File: config.mk
export PLATFORM = asap7
export DESIGN_NAME = alu_seq_exec
export DESIGN_NICKNAME = d
export VERILOG_FILES = /design/src/rtl/alu_pkg.sv /design/src/rtl/alu_comb_core.sv /design/src/rtl/alu_seq_exec.sv
export SDC_FILE = /design/constraint.sdc
export NUM_CORES = 1
export LEC_CHECK = 0
export BUFFER_PORTS_ARGS = -buffer_cell BUFx4_ASAP7_75t_R
export CAP_MARGIN = 10
export CORE_ASPECT_RATIO = 0.8
export CORE_MARGIN = 1
export CORE_UTILIZATION = 25
export CORNER = BC
export CTS_CLUSTER_SIZE = 24
export DETAILED_ROUTE_END_ITERATION = 12
export HOLD_SLACK_MARGIN = 6.0
export PLACE_DENSITY = 0.49
export SETUP_SLACK_MARGIN = 50.0
export SYNTH_ARGS = -nofsm -noshare
export SYNTH_HDL_FRONTEND = slang
export SYNTH_SLANG_ARGS = --single-unit
File: constraint.sdc
# times in ps, capacitances in fF
create_clock -name clk -period 410 [get_ports clk]
set_clock_uncertainty 20 [all_clocks]
set_input_delay 41 -clock clk [delete_from_list [all_inputs] [get_ports clk]]
set_output_delay 41 -clock clk [all_outputs]
set_load 1 [all_outputs]
File: src/rtl/alu_pkg.sv
// Shared types and constants for the sequential ALU execution unit.
// Optional feature macro used by this slice: ALU_FAST_SHIFT_EN.
package alu_pkg;

  localparam int ALU_DATA_W  = 32;
  localparam int ALU_SHAMT_W = 5;

  typedef enum logic [3:0] {
    OP_AND  = 4'b0000,
    OP_OR   = 4'b0001,
    OP_XOR  = 4'b0010,
    OP_ADD  = 4'b0011,
    OP_SUB  = 4'b0100,
    OP_SRL  = 4'b0101,
    OP_SRA  = 4'b0110,
    OP_SLL  = 4'b0111,
    OP_ILL8 = 4'b1000,
    OP_EQ   = 4'b1001,
    OP_NE   = 4'b1010,
    OP_SLT  = 4'b1011,
    OP_GE   = 4'b1100,
    OP_LUI  = 4'b1101,
    OP_ILLE = 4'b1110,
    OP_ILLF = 4'b1111
  } alu_op_e;

  typedef enum logic [1:0] {
    ST_IDLE  = 2'd0,
    ST_SHIFT = 2'd1,
    ST_DONE  = 2'd2
  } alu_state_e;

  function automatic logic is_shift(alu_op_e op);
    return (op == OP_SRL) || (op == OP_SRA) || (op == OP_SLL);
  endfunction

endpackage

File: src/rtl/alu_comb_core.sv
// Combinational evaluation of all non-shift opcodes plus illegal-op decode.
// Shift opcodes pass operand A through (the zero-amount result).
module alu_comb_core
  import alu_pkg::*;
(
  input  alu_op_e               op,
  input  logic [ALU_DATA_W-1:0] a,
  input  logic [ALU_DATA_W-1:0] b,
  output logic [ALU_DATA_W-1:0] res,
  output logic                  illegal
);

  localparam logic [ALU_DATA_W-2:0] ZPAD = '0;

  always_comb begin
    res     = '0;
    illegal = 1'b0;
    case (op)
      OP_AND: res = a & b;
      OP_OR:  res = a | b;
      OP_XOR: res = a ^ b;
      OP_ADD: res = a + b;
      OP_SUB: res = a - b;
      OP_SRL, OP_SRA, OP_SLL: res = a;
      OP_EQ:  res = {ZPAD, (a == b)};
      OP_NE:  res = {ZPAD, (a != b)};
      OP_SLT: res = {ZPAD, ($signed(a) <  $signed(b))};
      OP_GE:  res = {ZPAD, ($signed(a) >= $signed(b))};
      OP_LUI: res = b;
      default: illegal = 1'b1;
    endcase
  end

endmodule

File: src/rtl/alu_seq_exec.sv
// Multi-cycle ALU execution unit with valid/ready handshakes on both sides.
// ALU_FAST_SHIFT_EN: barrel shifter in IDLE instead of the 1-bit/cycle shifter.
module alu_seq_exec
  import alu_pkg::*;
(
  input  logic                  clk,
  input  logic                  rst_n,
  input  logic                  in_valid,
  output logic                  in_ready,
  input  logic [3:0]            Operation,
  input  logic [ALU_DATA_W-1:0] SrcA,
  input  logic [ALU_DATA_W-1:0] SrcB,
  output logic                  out_valid,
  input  logic                  out_ready,
  output logic [ALU_DATA_W-1:0] ALUResult,
  output logic                  Illegal
);

  alu_state_e             state, state_nxt;
  alu_op_e                op_in;
  logic [ALU_SHAMT_W-1:0] shamt_in;
  logic [ALU_DATA_W-1:0]  core_res, res_q;
  logic                   core_ill, ill_q;

  assign op_in    = alu_op_e'(Operation);
  assign shamt_in = SrcB[ALU_SHAMT_W-1:0];

  alu_comb_core u_core (
    .op      (op_in),
    .a       (SrcA),
    .b       (SrcB),
    .res     (core_res),
    .illegal (core_ill)
  );

  always_ff @(posedge clk) begin
    if (!rst_n) state <= ST_IDLE;
    else        state <= state_nxt;
  end

  always_comb begin
    in_ready  = (state == ST_IDLE);
    out_valid = (state == ST_DONE);
    ALUResult = res_q;
    Illegal   = ill_q;
  end

`ifdef ALU_FAST_SHIFT_EN
  logic [ALU_DATA_W-1:0] barrel;

  always_comb begin
    barrel = core_res;
    case (op_in)
      OP_SRL:  barrel = SrcA >> shamt_in;
      OP_SRA:  barrel = ALU_DATA_W'($signed(SrcA) >>> shamt_in);
      OP_SLL:  barrel = SrcA << shamt_in;
      default: ;
    endcase
  end

  always_comb begin
    state_nxt = state;
    case (state)
      ST_IDLE: if (in_valid)  state_nxt = ST_DONE;
      ST_DONE: if (out_ready) state_nxt = ST_IDLE;
      default:                state_nxt = ST_IDLE;
    endcase
  end

  always_ff @(posedge clk) begin
    if (!rst_n) begin
      res_q <= '0;
      ill_q <= 1'b0;
    end else if (state == ST_IDLE && in_valid) begin
      res_q <= barrel;
      ill_q <= core_ill;
    end
  end
`else
  logic [ALU_DATA_W-1:0]  work_q, shift_one;
  logic [ALU_SHAMT_W-1:0] cnt_q;
  alu_op_e                sop_q;

  always_comb begin
    state_nxt = state;
    case (state)
      ST_IDLE:
        if (in_valid)
          state_nxt = (is_shift(op_in) && shamt_in != '0) ? ST_SHIFT : ST_DONE;
      ST_SHIFT: if (cnt_q == ALU_SHAMT_W'(1)) state_nxt = ST_DONE;
      ST_DONE:  if (out_ready)                state_nxt = ST_IDLE;
      default:                                state_nxt = ST_IDLE;
    endcase
  end

  always_comb begin
    shift_one = work_q;
    case (sop_q)
      OP_SRL:  shift_one = {1'b0, work_q[ALU_DATA_W-1:1]};
      OP_SRA:  shift_one = {work_q[ALU_DATA_W-1], work_q[ALU_DATA_W-1:1]};
      OP_SLL:  shift_one = {work_q[ALU_DATA_W-2:0], 1'b0};
      default: ;
    endcase
  end

  // res_q is loaded on accept for every op; for a multi-cycle shift it is
  // overwritten by the final shift before DONE, so out_valid never sees it.
  always_ff @(posedge clk) begin
    if (!rst_n) begin
      res_q  <= '0;
      ill_q  <= 1'b0;
      work_q <= '0;
      cnt_q  <= '0;
      sop_q  <= OP_AND;
    end else begin
      case (state)
        ST_IDLE:
          if (in_valid) begin
            res_q  <= core_res;
            ill_q  <= core_ill;
            work_q <= SrcA;
            cnt_q  <= shamt_in;
            sop_q  <= op_in;
          end
        ST_SHIFT: begin
          work_q <= shift_one;
          cnt_q  <= cnt_q - 1'b1;
          if (cnt_q == ALU_SHAMT_W'(1)) res_q <= shift_one;
        end
        default: ;
      endcase
    end
  end
`endif

endmodule

==> summary.txt, run 1 <==
Hold path
  • Hold Crit Class: in -> reg
  • Depth of the worst hold-timing path: 4
  • Worst Hold End: state[1]$_SDFFE_PN0P_
  • Worst Hold Launch: out_ready

Timing
  • Final hold vios: 0
  • RSZ-0062 raised after global routing: true
  • Max frequency: 2610 MHz
  • Final period util: 93.4%
  • Min Tclk post-route: 383 ps
  • Worst hold slack: 14.3 ps
  • Relative slew slack: 49.6%
  • Final setup TNS: 0 ps
  • Fin. max-slew vios: 0
  • Worst Max-Slew Pin Slew: 161 ps
  • # setup viols final: 0

Floorplan
  • Row cnt: 84
  • I/O pins: 107
  • Initial core utilization: 25.2%
  • Horiz. Die Dim: 30.5 um
  • Die Y: 24.8 um
  • Core area: 645 sq um
  • Die Footprint: 756 sq um

Placed design
  • Dpl hpwl: 4320 um
  • RePlAce Congestion: 0.611
  • Port Buffer Count: 106

Synth
  • Post-synth top flop: DFFHQNx1
  • Syn Area/Cell: 0.111 sq um
  • Area contributors post-synth: DFFHQNx1 14%, AO21x1 8.7%, AO221x1 6.8%, AND2x2 5.6%, OA211x2 5.5%
  • Cells after synthesis: 1,467
  • Leading area contributor after synthesis: DFFHQNx1
  • Total number of yosys warnings: 1
  • Ys async rst share: 0%
  • Netlist cell types: 49
  • Cell Area, Synth: 162 sq um
  • Yosys top cell area share: 13.6%
  • Sequential share of the synthesized area: 13.6%
  • Syn_nets: 1,541
  • Yosys reg bits: 76

Power
  • Sw Share: 35.4%
  • Clock share of power: 22.6%
  • Pleak: 118 nW
  • Combinational Power Share: 52.4%
  • Worst vdd ir: 2.88 mV
  • Cell area power density: 7580 nW/um^2
  • Reg power frac: 25.0%
  • Final Total Pwr: 1.39 mW
  • Power Internal: 0.896 mW
  • Switch Pwr: 0.492 mW

Detailed routing
  • Total iterations of the first detailed-routing run: 4
  • Number of vias per cell: 8.50
  • DR WL/cell: 3.13 um
  • Starting DRT DRC Count: 530
  • Routed wl M4: 532 um
  • DR WL M3: 2580 um
  • Antenna viol nets, final: 0
  • DR vias: 15,200
  • Routed length on M2: 2310 um
  • DRC Markers: 0
  • Final wirelength: 5590 um

Job
  • Max_cap viols: 0

Global route
  • Vias in the first global route: 13,000
  • First-pass GRT wire length: 8000 um
  • Pin count of the biggest net entering global routing: 80
  • Grt ovf: 0
  • GRT Total Usage: 8.63%

CTS
  • CTS root buf: BUFx8
  • CTS Sinks: 76
  • Reg clk slew, reported paths: 12 ps
  • Post-CTS Hold Fix Bufs: 0
  • CTS tree: built
  • Clock latency on the worst-skew pair: 43 ps
  • CTS Buffer Depth: 2
  • H-tree depth: 3
  • TritonCTS Buffers: 9

Layout
  • ANT cells: 0
  • Share of cells above drive strength 1: 45.2%
  • Commonest cells after routing, fill and taps aside: 162 x AO21x1, 148 x INVx1, 119 x BUFx3
  • Area Growth Syn to Fin: 12.7%
  • Fin nets: 1,645
  • Most common cell after layout, fill and taps aside: AO21x1

Worst setup path
  • Startpoint types: primary input
  • Worst-path maximum fanout: 3
  • Critical register-to-register path endpoint: ALUResult[28]$_SDFFE_PN0P_
  • Critical path class: in -> reg
  • R2R setup slack: 82 ps
  • RR Startpoint: state[0]$_SDFFE_PN0P_
  • Largest stage delay on the critical path: 26 ps
  • Slowest cell on crit path: AO221x1
  • R2R depth: 8
  • Crit path cell chain: BUFx4 -> INVx1 -> AND2x2 -> OA31x2 -> OA21x2 -> OR3x2 -> AOI221x1 -> OAI21x1 -> AO221x1 -> AO32x1 -> MAJx2 -> FAx1 -> OR3x1 -> OAI21x1 -> AO221x1 -> AO21x1 -> OA21x2 -> OR3x1 -> OA211x2
  • CP endpoint kind: flop
  • Crit path max-delay family: compound AO/OA/AOI/OAI gates
  • Worst EP arrival: 403 ps
  • Worst Path Required: 430 ps
  • Critical path depth in cells: 19
  • CP Buf/Inv Count: 2

Run status
  • Status: finished clean
[area by class of cell]
cell class | instances | area (sq um)
Inverter | 151 | 6.68
Clock buffer | 16 | 3.11
Tap cell | 211 | 6.15
Timing Repair Buffer | 231 | 22.5
Fill cell | 3085 | 462
Multi-Input combinational cell | 1102 | 123
Sequential cell | 76 | 22.2
[worst reg2reg max path, stage delays in order, from the launching register on]
cell	delay (ps)
DFFHQNx1	39
INVx1	29
AND2x2	52
OA21x2	33
OR2x2	48
BUFx3	38
OR3x1	25
OA211x2	26
OA21x2	14
[sequential cells by signal, summed over array words and instances, names as in the netlist]
| signal | cells |
|---|---|
| ALUResult | 32 |
| cnt_q | 5 |
| Illegal | 1 |
| work_q | 32 |
| state | 2 |
| sop_q | 4 |
[cell usage after synthesis, drive strengths merged, types with 3 or more instances]
| cell type | count |
|---|---|
| AO21 | 162 |
| INV | 151 |
| BUF | 138 |
| AND2 | 105 |
| OA21 | 80 |
| AO221 | 79 |
| OA211 | 77 |
| DFFHQN | 76 |
| NAND2 | 76 |
| AND3 | 66 |
| MAJ | 66 |
| NOR2 | 63 |
| OR3 | 46 |
| XNOR2 | 34 |
| OA222 | 30 |
| XOR2 | 28 |
| AO32 | 26 |
| OAI21 | 26 |
| OR2 | 24 |
| AOI21 | 22 |
| AND4 | 20 |
| OR4 | 18 |
| AO31 | 8 |
| OAI22 | 8 |
| AO22 | 7 |
| AOI221 | 7 |
| AO222 | 4 |
| AOI211 | 4 |
| AO211 | 3 |
[routing by layer]
layer	track usage, %	part of all wire (%)	vias up
M1	-	-	5562
M4	2.36	9.5	105
M7	0	0	-
M3	16.7	46	987
M5	1.79	3.0	4
M6	0	0.036	0
M2	21.1	41	8538
[power groups by stage]
| stage | Combinational, mW | Clock (mW) | Sequential [mW] |
|---|---|---|---|
| finish | 0.728 | 0.314 | 0.346 |
| CTS | 0.724 | 0.318 | 0.346 |
| floorplan | 0.566 | 0 | 0.351 |
| global placement | 0.716 | 0 | 0.355 |
| global route | 0.755 | 0.325 | 0.348 |
| detailed placement | 0.718 | 0 | 0.355 |
[worst max path at each step]
stage / start / end
floorplan: SrcA[3] / ALUResult[0]$_SDFFE_PN0P_
global placement: SrcB[3] / ALUResult[0]$_SDFFE_PN0P_
detailed placement: SrcB[3] / ALUResult[0]$_SDFFE_PN0P_
CTS: SrcB[3] / ALUResult[0]$_SDFFE_PN0P_
global route: SrcA[4] / ALUResult[0]$_SDFFE_PN0P_
finish: SrcB[2] / ALUResult[0]$_SDFFE_PN0P_
[kinds of logic (layout without fill, tap and decap cells)]
kind of cell | Yosys count | count (layout) | synth area share, %
AOI/OAI and AO/OA | 549 | 549 | 40.2
xor gates and xnor gates | 62 | 62 | 6.18
adders and majority gates | 68 | 68 | 5.58
buffers and inverters | 289 | 398 | 11.0
DFF | 76 | 76 | 13.6
and+or+nand+nor | 423 | 423 | 23.4
[stage by stage]
step | setup WS, ps | cell area (sq um) | cells | util [%]
CTS | 29.4 | 183 | 1785 | 28.3
floorplan | -30.8 | 163 | 1467 | -
global placement | -27.3 | 179 | 1763 | 27.7
finish | 27.0 | 183 | 1787 | 28.4
global route | 17.5 | 183 | 1787 | 28.4
detailed placement | -30.6 | 179 | 1764 | 27.7
[repair_timing]
item	in CTS	in global routing
pin swaps	20	3
setup endpoints to repair	2	2
gates resized for setup	19	0
hold endpoints to repair	0	0
setup buffers	5	2
Power figures use the tool's default switching activity.
==> inputs of run 2 (changes only) <==
==> constraint.sdc (replaced) <==
# times in ps, capacitances in fF
create_clock -name clk -period 410 [get_ports clk]
set_clock_uncertainty 20 [all_clocks]
set_input_delay 61.5 -clock clk [delete_from_list [all_inputs] [get_ports clk]]
set_output_delay 61.5 -clock clk [all_outputs]
set_load 1 [all_outputs]
==> summary.txt, run 2 (same netlist as run 1, synthesis figures left out) <==
Worst setup path
  • Largest stage delay on the critical path: 29 ps (+3 ps)
  • CP Buf/Inv Count: 2 (unchanged)
  • Slowest cell on crit path: AO221x1
  • Worst-path maximum fanout: 3 (unchanged)
  • Worst EP arrival: 424 ps (+22 ps)
  • Crit path cell chain: BUFx12f -> XOR2x1 -> AOI211x1 -> OA31x2 -> OA21x2 -> OR3x2 -> AOI221x1 -> OAI21x1 -> AO221x1 -> AO32x1 -> MAJx2 -> FAx1 -> BUFx3 -> NAND2x2 -> OAI21x1 -> AO221x1 -> AO21x1 -> OA21x2 -> OR3x1 -> OA211x2
  • Critical path class: in -> reg
  • Crit path max-delay family: compound AO/OA/AOI/OAI gates
  • CP endpoint kind: flop
  • Worst setup path start: SrcB[3]
  • Startpoint types: primary input
  • R2R setup slack: 92 ps (+9 ps)
  • Worst Path Required: 429 ps (about the same)
  • RR Startpoint: state[0]$_SDFFE_PN0P_

Power
  • Cell area power density: 7250 nW/um^2 (-4.4%)
  • Final Total Pwr: 1.34 mW (-3.2%)
  • Worst vdd ir: 2.05 mV (-29%)
  • Pleak: 120 nW (+1.4%)

Layout
  • ANT cells: 0 (unchanged)
  • FILL cells: 3,067 (-0.58%)
  • Commonest cells after routing, fill and taps aside: 162 x AO21x1, 147 x INVx1, 147 x BUFx3
  • Design Area, Final: 185 sq um (+1.3%)
  • Multi-input logic area: 123 sq um (about the same)
  • Utilization after layout: 28.7% (+0.36 points)
  • Finished Layout Cells: 1,817 (+1.7%)
  • Share of cells above drive strength 1: 46.4% (+1.1 points)
  • Most common cell after layout, fill and taps aside: AO21x1
  • Fin nets: 1,675 (+1.8%)
  • Area Growth Syn to Fin: 14.2%
  • Seq. cell area: 22.2 sq um (unchanged)

Timing
  • Relative slew slack: 46.0% (-3.5 points)
  • Final period util: 98.8% (+5.4 points)
  • Fin. max-slew vios: 0 (unchanged)
  • Final hold vios: 0 (unchanged)
  • Final setup TNS: 0 ps (unchanged)
  • Min Tclk post-route: 405 ps (+22.2 ps)
  • Worst hold slack: 26.9 ps (+12.7 ps)
  • Worst Max-Slew Pin Slew: 173 ps (+11.3 ps)
  • # setup viols final: 0 (unchanged)
  • Max frequency: 2470 MHz (-5.5%)
  • RSZ-0062 raised after global routing: true
  • PnR worst setup slack: 4.84 ps (-22.2 ps)

Detailed routing
  • Starting DRT DRC Count: 493 (-7.0%)
  • DR WL M3: 2570 um (-0.50%)
  • DRC Markers: 0 (unchanged)
  • DR WL/cell: 3.07 um (-1.8%)
  • Antenna viol nets, final: 0 (unchanged)
  • Number of vias per cell: 8.49 (-0.14%)
  • Final wirelength: 5580 um (-0.20%)
  • Total iterations of the first detailed-routing run: 4 (unchanged)
  • Routed length on M2: 2280 um (-1.3%)
  • DR vias: 15,400 (+1.5%)
  • Routed wl M4: 573 um (+7.7%)

Placed design
  • Cells after DPL: 1,795 (+1.8%)
  • Port Buffer Count: 106 (unchanged)
  • RePlAce Congestion: 0.601 (-1.6%)
  • Placed Area: 182 sq um (+1.6%)
  • Dpl ws: -53.1 ps (-22.5 ps)
  • Dpl hpwl: 4360 um (+0.74%)

Floorplan
  • Initial core utilization: 25.2% (unchanged)
  • Horiz. Die Dim: 30.5 um (unchanged)
  • I/O pins: 107 (unchanged)
  • Row cnt: 84 (unchanged)
  • Die Footprint: 756 sq um (unchanged)
  • Core area: 645 sq um (unchanged)
  • Die Y: 24.8 um (unchanged)

Global route
  • Pin count of the biggest net entering global routing: 80 (unchanged)
  • Grt ovf: 0 (unchanged)
  • Vias in the first global route: 12,900 (-0.55%)
  • GRT Total Usage: 8.58% (-0.047 points)
  • First-pass GRT wire length: 7980 um (-0.30%)

CTS
  • CTS root buf: BUFx8
  • Reg clk slew, reported paths: 12 ps (about the same)
  • Post-CTS Hold Fix Bufs: 0 (unchanged)
  • CTS Buffer Depth: 2 (unchanged)
  • Clock latency on the worst-skew pair: 42 ps (about the same)
  • H-tree depth: 3 (unchanged)
  • CTS tree: built
  • CTS Sinks: 76 (unchanged)
  • TritonCTS Buffers: 9 (unchanged)

Hold path
  • Hold Crit Class: reg -> reg
  • Worst Hold Launch: cnt_q[4]$_SDFFE_PN0P_

Run status
  • Status: finished clean

Job
  • Max_cap viols: 0 (unchanged)
==> run 2: area by class of cell <==
type | count | share of cell area [%]
multi-input combinational | 1102 | 66.1
timing repair buffer | 261 | 13.7
sequential | 76 | 11.9
inverter | 151 | 3.61
tap | 211 | 3.32
clock buffer | 14 | 1.24
clock inverter | 2 | 0.0943
==> run 2: routing by layer <==
layer | global-route usage [%] | vias up
M4 | 2.37 | 95
M7 | 0 | -
M1 | - | 5623
M2 | 21.2 | 8696
M6 | 0 | 0
M5 | 1.60 | 2
M3 | 16.5 | 1014
==> run 2: final timing paths <==
| kind | endpoint | cells after the start |
|---|---|---|
| worst max register to register | ALUResult[8]$_SDFFE_PN0P_ | 8 |
| worst max-delay path | ALUResult[0]$_SDFFE_PN0P_ | 20 |
| worst min-delay path | cnt_q[4]$_SDFFE_PN0P_ | 1 |
| worst min register to register | cnt_q[4]$_SDFFE_PN0P_ | 1 |
==> run 2: where the power goes <==
group	internal, mW	switching, mW
registers	0.323	0.0240
clock network	0.147	0.112
logic	0.381	0.357
==> run 2: timing repair <==
action / in CTS / in global routing
endpoints found under the setup margin: 2 / 2
resized for setup: 17 / 8
pin swaps: 18 / 17
setup buffers: 3 / 3
hold endpoints to repair: 0 / 0
==> inputs of run 3 (changes only) <==
--- a/config.mk
+++ b/config.mk
@@ -14,7 +14,7 @@
 export CTS_CLUSTER_SIZE = 24
 export DETAILED_ROUTE_END_ITERATION = 12
 export HOLD_SLACK_MARGIN = 6.0
-export PLACE_DENSITY = 0.49
+export PLACE_DENSITY = 0.4
 export SETUP_SLACK_MARGIN = 50.0
 export SYNTH_ARGS = -nofsm -noshare
 export SYNTH_HDL_FRONTEND = slang
==> summary.txt, run 3 (same netlist as run 1, synthesis figures left out) <==
Layout
  • FILL cells: 3,142 (+2.4%)
  • Design Area, Final: 187 sq um (+0.99%)
  • Finished Layout Cells: 1,826 (+0.50%)
  • Utilization after layout: 29.0% (+0.28 points)
  • Commonest cells after routing, fill and taps aside: 162 x AO21x1, 154 x BUFx3, 147 x INVx1
  • Area Growth Syn to Fin: 15.3%
  • Multi-input logic area: 123 sq um (about the same)
  • Seq. cell area: 22.2 sq um (unchanged)
  • Share of cells above drive strength 1: 46.6% (+0.24 points)
  • Fin nets: 1,684 (+0.54%)
  • ANT cells: 0 (unchanged)
  • Most common cell after layout, fill and taps aside: AO21x1

Floorplan
  • Die Y: 24.8 um (unchanged)
  • I/O pins: 107 (unchanged)
  • Core area: 645 sq um (unchanged)
  • Horiz. Die Dim: 30.5 um (unchanged)
  • Die Footprint: 756 sq um (unchanged)
  • Row cnt: 84 (unchanged)
  • Initial core utilization: 25.2% (unchanged)

Run status
  • Status: finished clean

CTS
  • TritonCTS Buffers: 9 (unchanged)
  • CTS root buf: BUFx8
  • CTS tree: built
  • Reg clk slew, reported paths: 14 ps (+2 ps)
  • CTS Sinks: 76 (unchanged)
  • Post-CTS Hold Fix Bufs: 0 (unchanged)
  • CTS Buffer Depth: 2 (unchanged)
  • H-tree depth: 3 (unchanged)
  • Clock latency on the worst-skew pair: 44 ps (about the same)

Placed design
  • RePlAce Congestion: 0.603 (+0.23%)
  • Dpl ws: -56.2 ps (-3.13 ps)
  • Port Buffer Count: 106 (unchanged)
  • Cells after DPL: 1,800 (+0.28%)
  • Dpl hpwl: 4660 um (+7.0%)
  • Placed Area: 182 sq um (+0.24%)

Worst setup path
  • R2R depth: 8 (unchanged)
  • Startpoint types: primary input
  • Worst EP arrival: 426 ps (+2 ps)
  • CP endpoint kind: flop
  • Worst-path maximum fanout: 3 (unchanged)
  • Crit path cell chain: BUFx4f -> XNOR2x2 -> AND2x4 -> AND3x1 -> OA21x2 -> OR3x2 -> AOI221x1 -> OAI21x1 -> AO221x1 -> AO32x1 -> MAJx2 -> FAx1 -> BUFx3 -> NAND2x1 -> OAI21x1 -> AO221x1 -> AO21x1 -> OA21x2 -> OR3x1 -> OA211x2
  • Worst Path Required: 431 ps (+2 ps)
  • Critical path class: in -> reg
  • Slowest cell on crit path: AO221x1
  • Largest stage delay on the critical path: 29 ps (about the same)

Detailed routing
  • Final wirelength: 5970 um (+7.1%)
  • Antenna viol nets, final: 0 (unchanged)
  • Routed wl M4: 456 um (-20%)
  • Number of vias per cell: 8.47 (-0.31%)
  • Routed length on M2: 2560 um (+13%)
  • DR WL M3: 2820 um (+9.8%)
  • Starting DRT DRC Count: 435 (-12%)
  • DR WL/cell: 3.27 um (+6.6%)
  • DRC Markers: 0 (unchanged)
  • Total iterations of the first detailed-routing run: 4 (unchanged)
  • DR vias: 15,500 (+0.18%)

Timing
  • Min Tclk post-route: 405 ps (+0.263 ps)
  • Relative slew slack: 57.4% (+11 points)
  • Final period util: 98.9% (about the same)
  • Worst hold slack: 26.7 ps (-0.203 ps)
  • Fin. max-slew vios: 0 (unchanged)
  • Max frequency: 2470 MHz (about the same)
  • Final setup TNS: 0 ps (unchanged)
  • RSZ-0062 raised after global routing: true
  • # setup viols final: 0 (unchanged)
  • Final hold vios: 0 (unchanged)
  • Worst Max-Slew Pin Slew: 136 ps (-36.4 ps)
  • PnR worst setup slack: 4.58 ps (-0.263 ps)

Power
  • Cell area power density: 7520 nW/um^2 (+3.8%)
  • Worst vdd ir: 3.61 mV (+76%)
  • Final Total Pwr: 1.41 mW (+4.9%)
  • Pleak: 122 nW (+1.5%)

Job
  • Max_cap viols: 0 (unchanged)

Global route
  • Pin count of the biggest net entering global routing: 80 (unchanged)
  • Vias in the first global route: 13,400 (+3.9%)
  • Grt ovf: 0 (unchanged)
  • First-pass GRT wire length: 8520 um (+6.8%)
  • GRT Total Usage: 9.26% (+0.68 points)

Hold path
  • Depth of the worst hold-timing path: 1 (unchanged)
  • Hold Crit Class: reg -> reg
-- run 3: where the power goes --
part / internal [mW] / total, mW / switching (mW)
Sequential: 0.322 / 0.348 / 0.0253
Clock: 0.193 / 0.316 / 0.124
Combinational: 0.384 / 0.745 / 0.361
Total: 0.899 / 1.41 / 0.510
-- run 3: path summary, 6_finish.rpt --
check	from	to	slack (ps)
min	cnt_q[4]$_SDFFE_PN0P_	cnt_q[4]$_SDFFE_PN0P_	27
max	SrcA[7]	ALUResult[0]$_SDFFE_PN0P_	5
max reg2reg	state[0]$_SDFFE_PN0P_	ALUResult[26]$_SDFFE_PN0P_	77
min reg2reg	cnt_q[4]$_SDFFE_PN0P_	cnt_q[4]$_SDFFE_PN0P_	27
-- run 3: cell type report --
cell class	instances	area share (%)
clock buffer	13	1.49
inverter	151	3.58
tap	211	3.28
clock inverter	3	0.288
timing repair buffer	270	14.1
multi-input combinational	1102	65.4
sequential	76	11.8
-- run 3: per-layer routing --
layer / global-route usage, % / vias to the layer above
M2: 23.0 / 8826
M4: 1.80 / 88
M6: 0 / 0
M3: 18.4 / 903
M5: 1.41 / 2
M7: 0 / -
M1: - / 5639
-- run 3: timing repair --
action / in CTS / in global routing
resized for setup: 26 / 2
setup endpoints to repair: 2 / 2
pin swaps: 24 / 12
setup buffers: 8 / 2
endpoints found under the hold margin: 0 / 0
-- run 3: worst max-delay path: cells and delay by family --
kind | cells | cell delay (ps)
compound gates | 10 | 202
xor+xnor | 1 | 22
fa+ha+maj | 2 | 36
buf+inv | 2 | 29
simple gates | 5 | 72
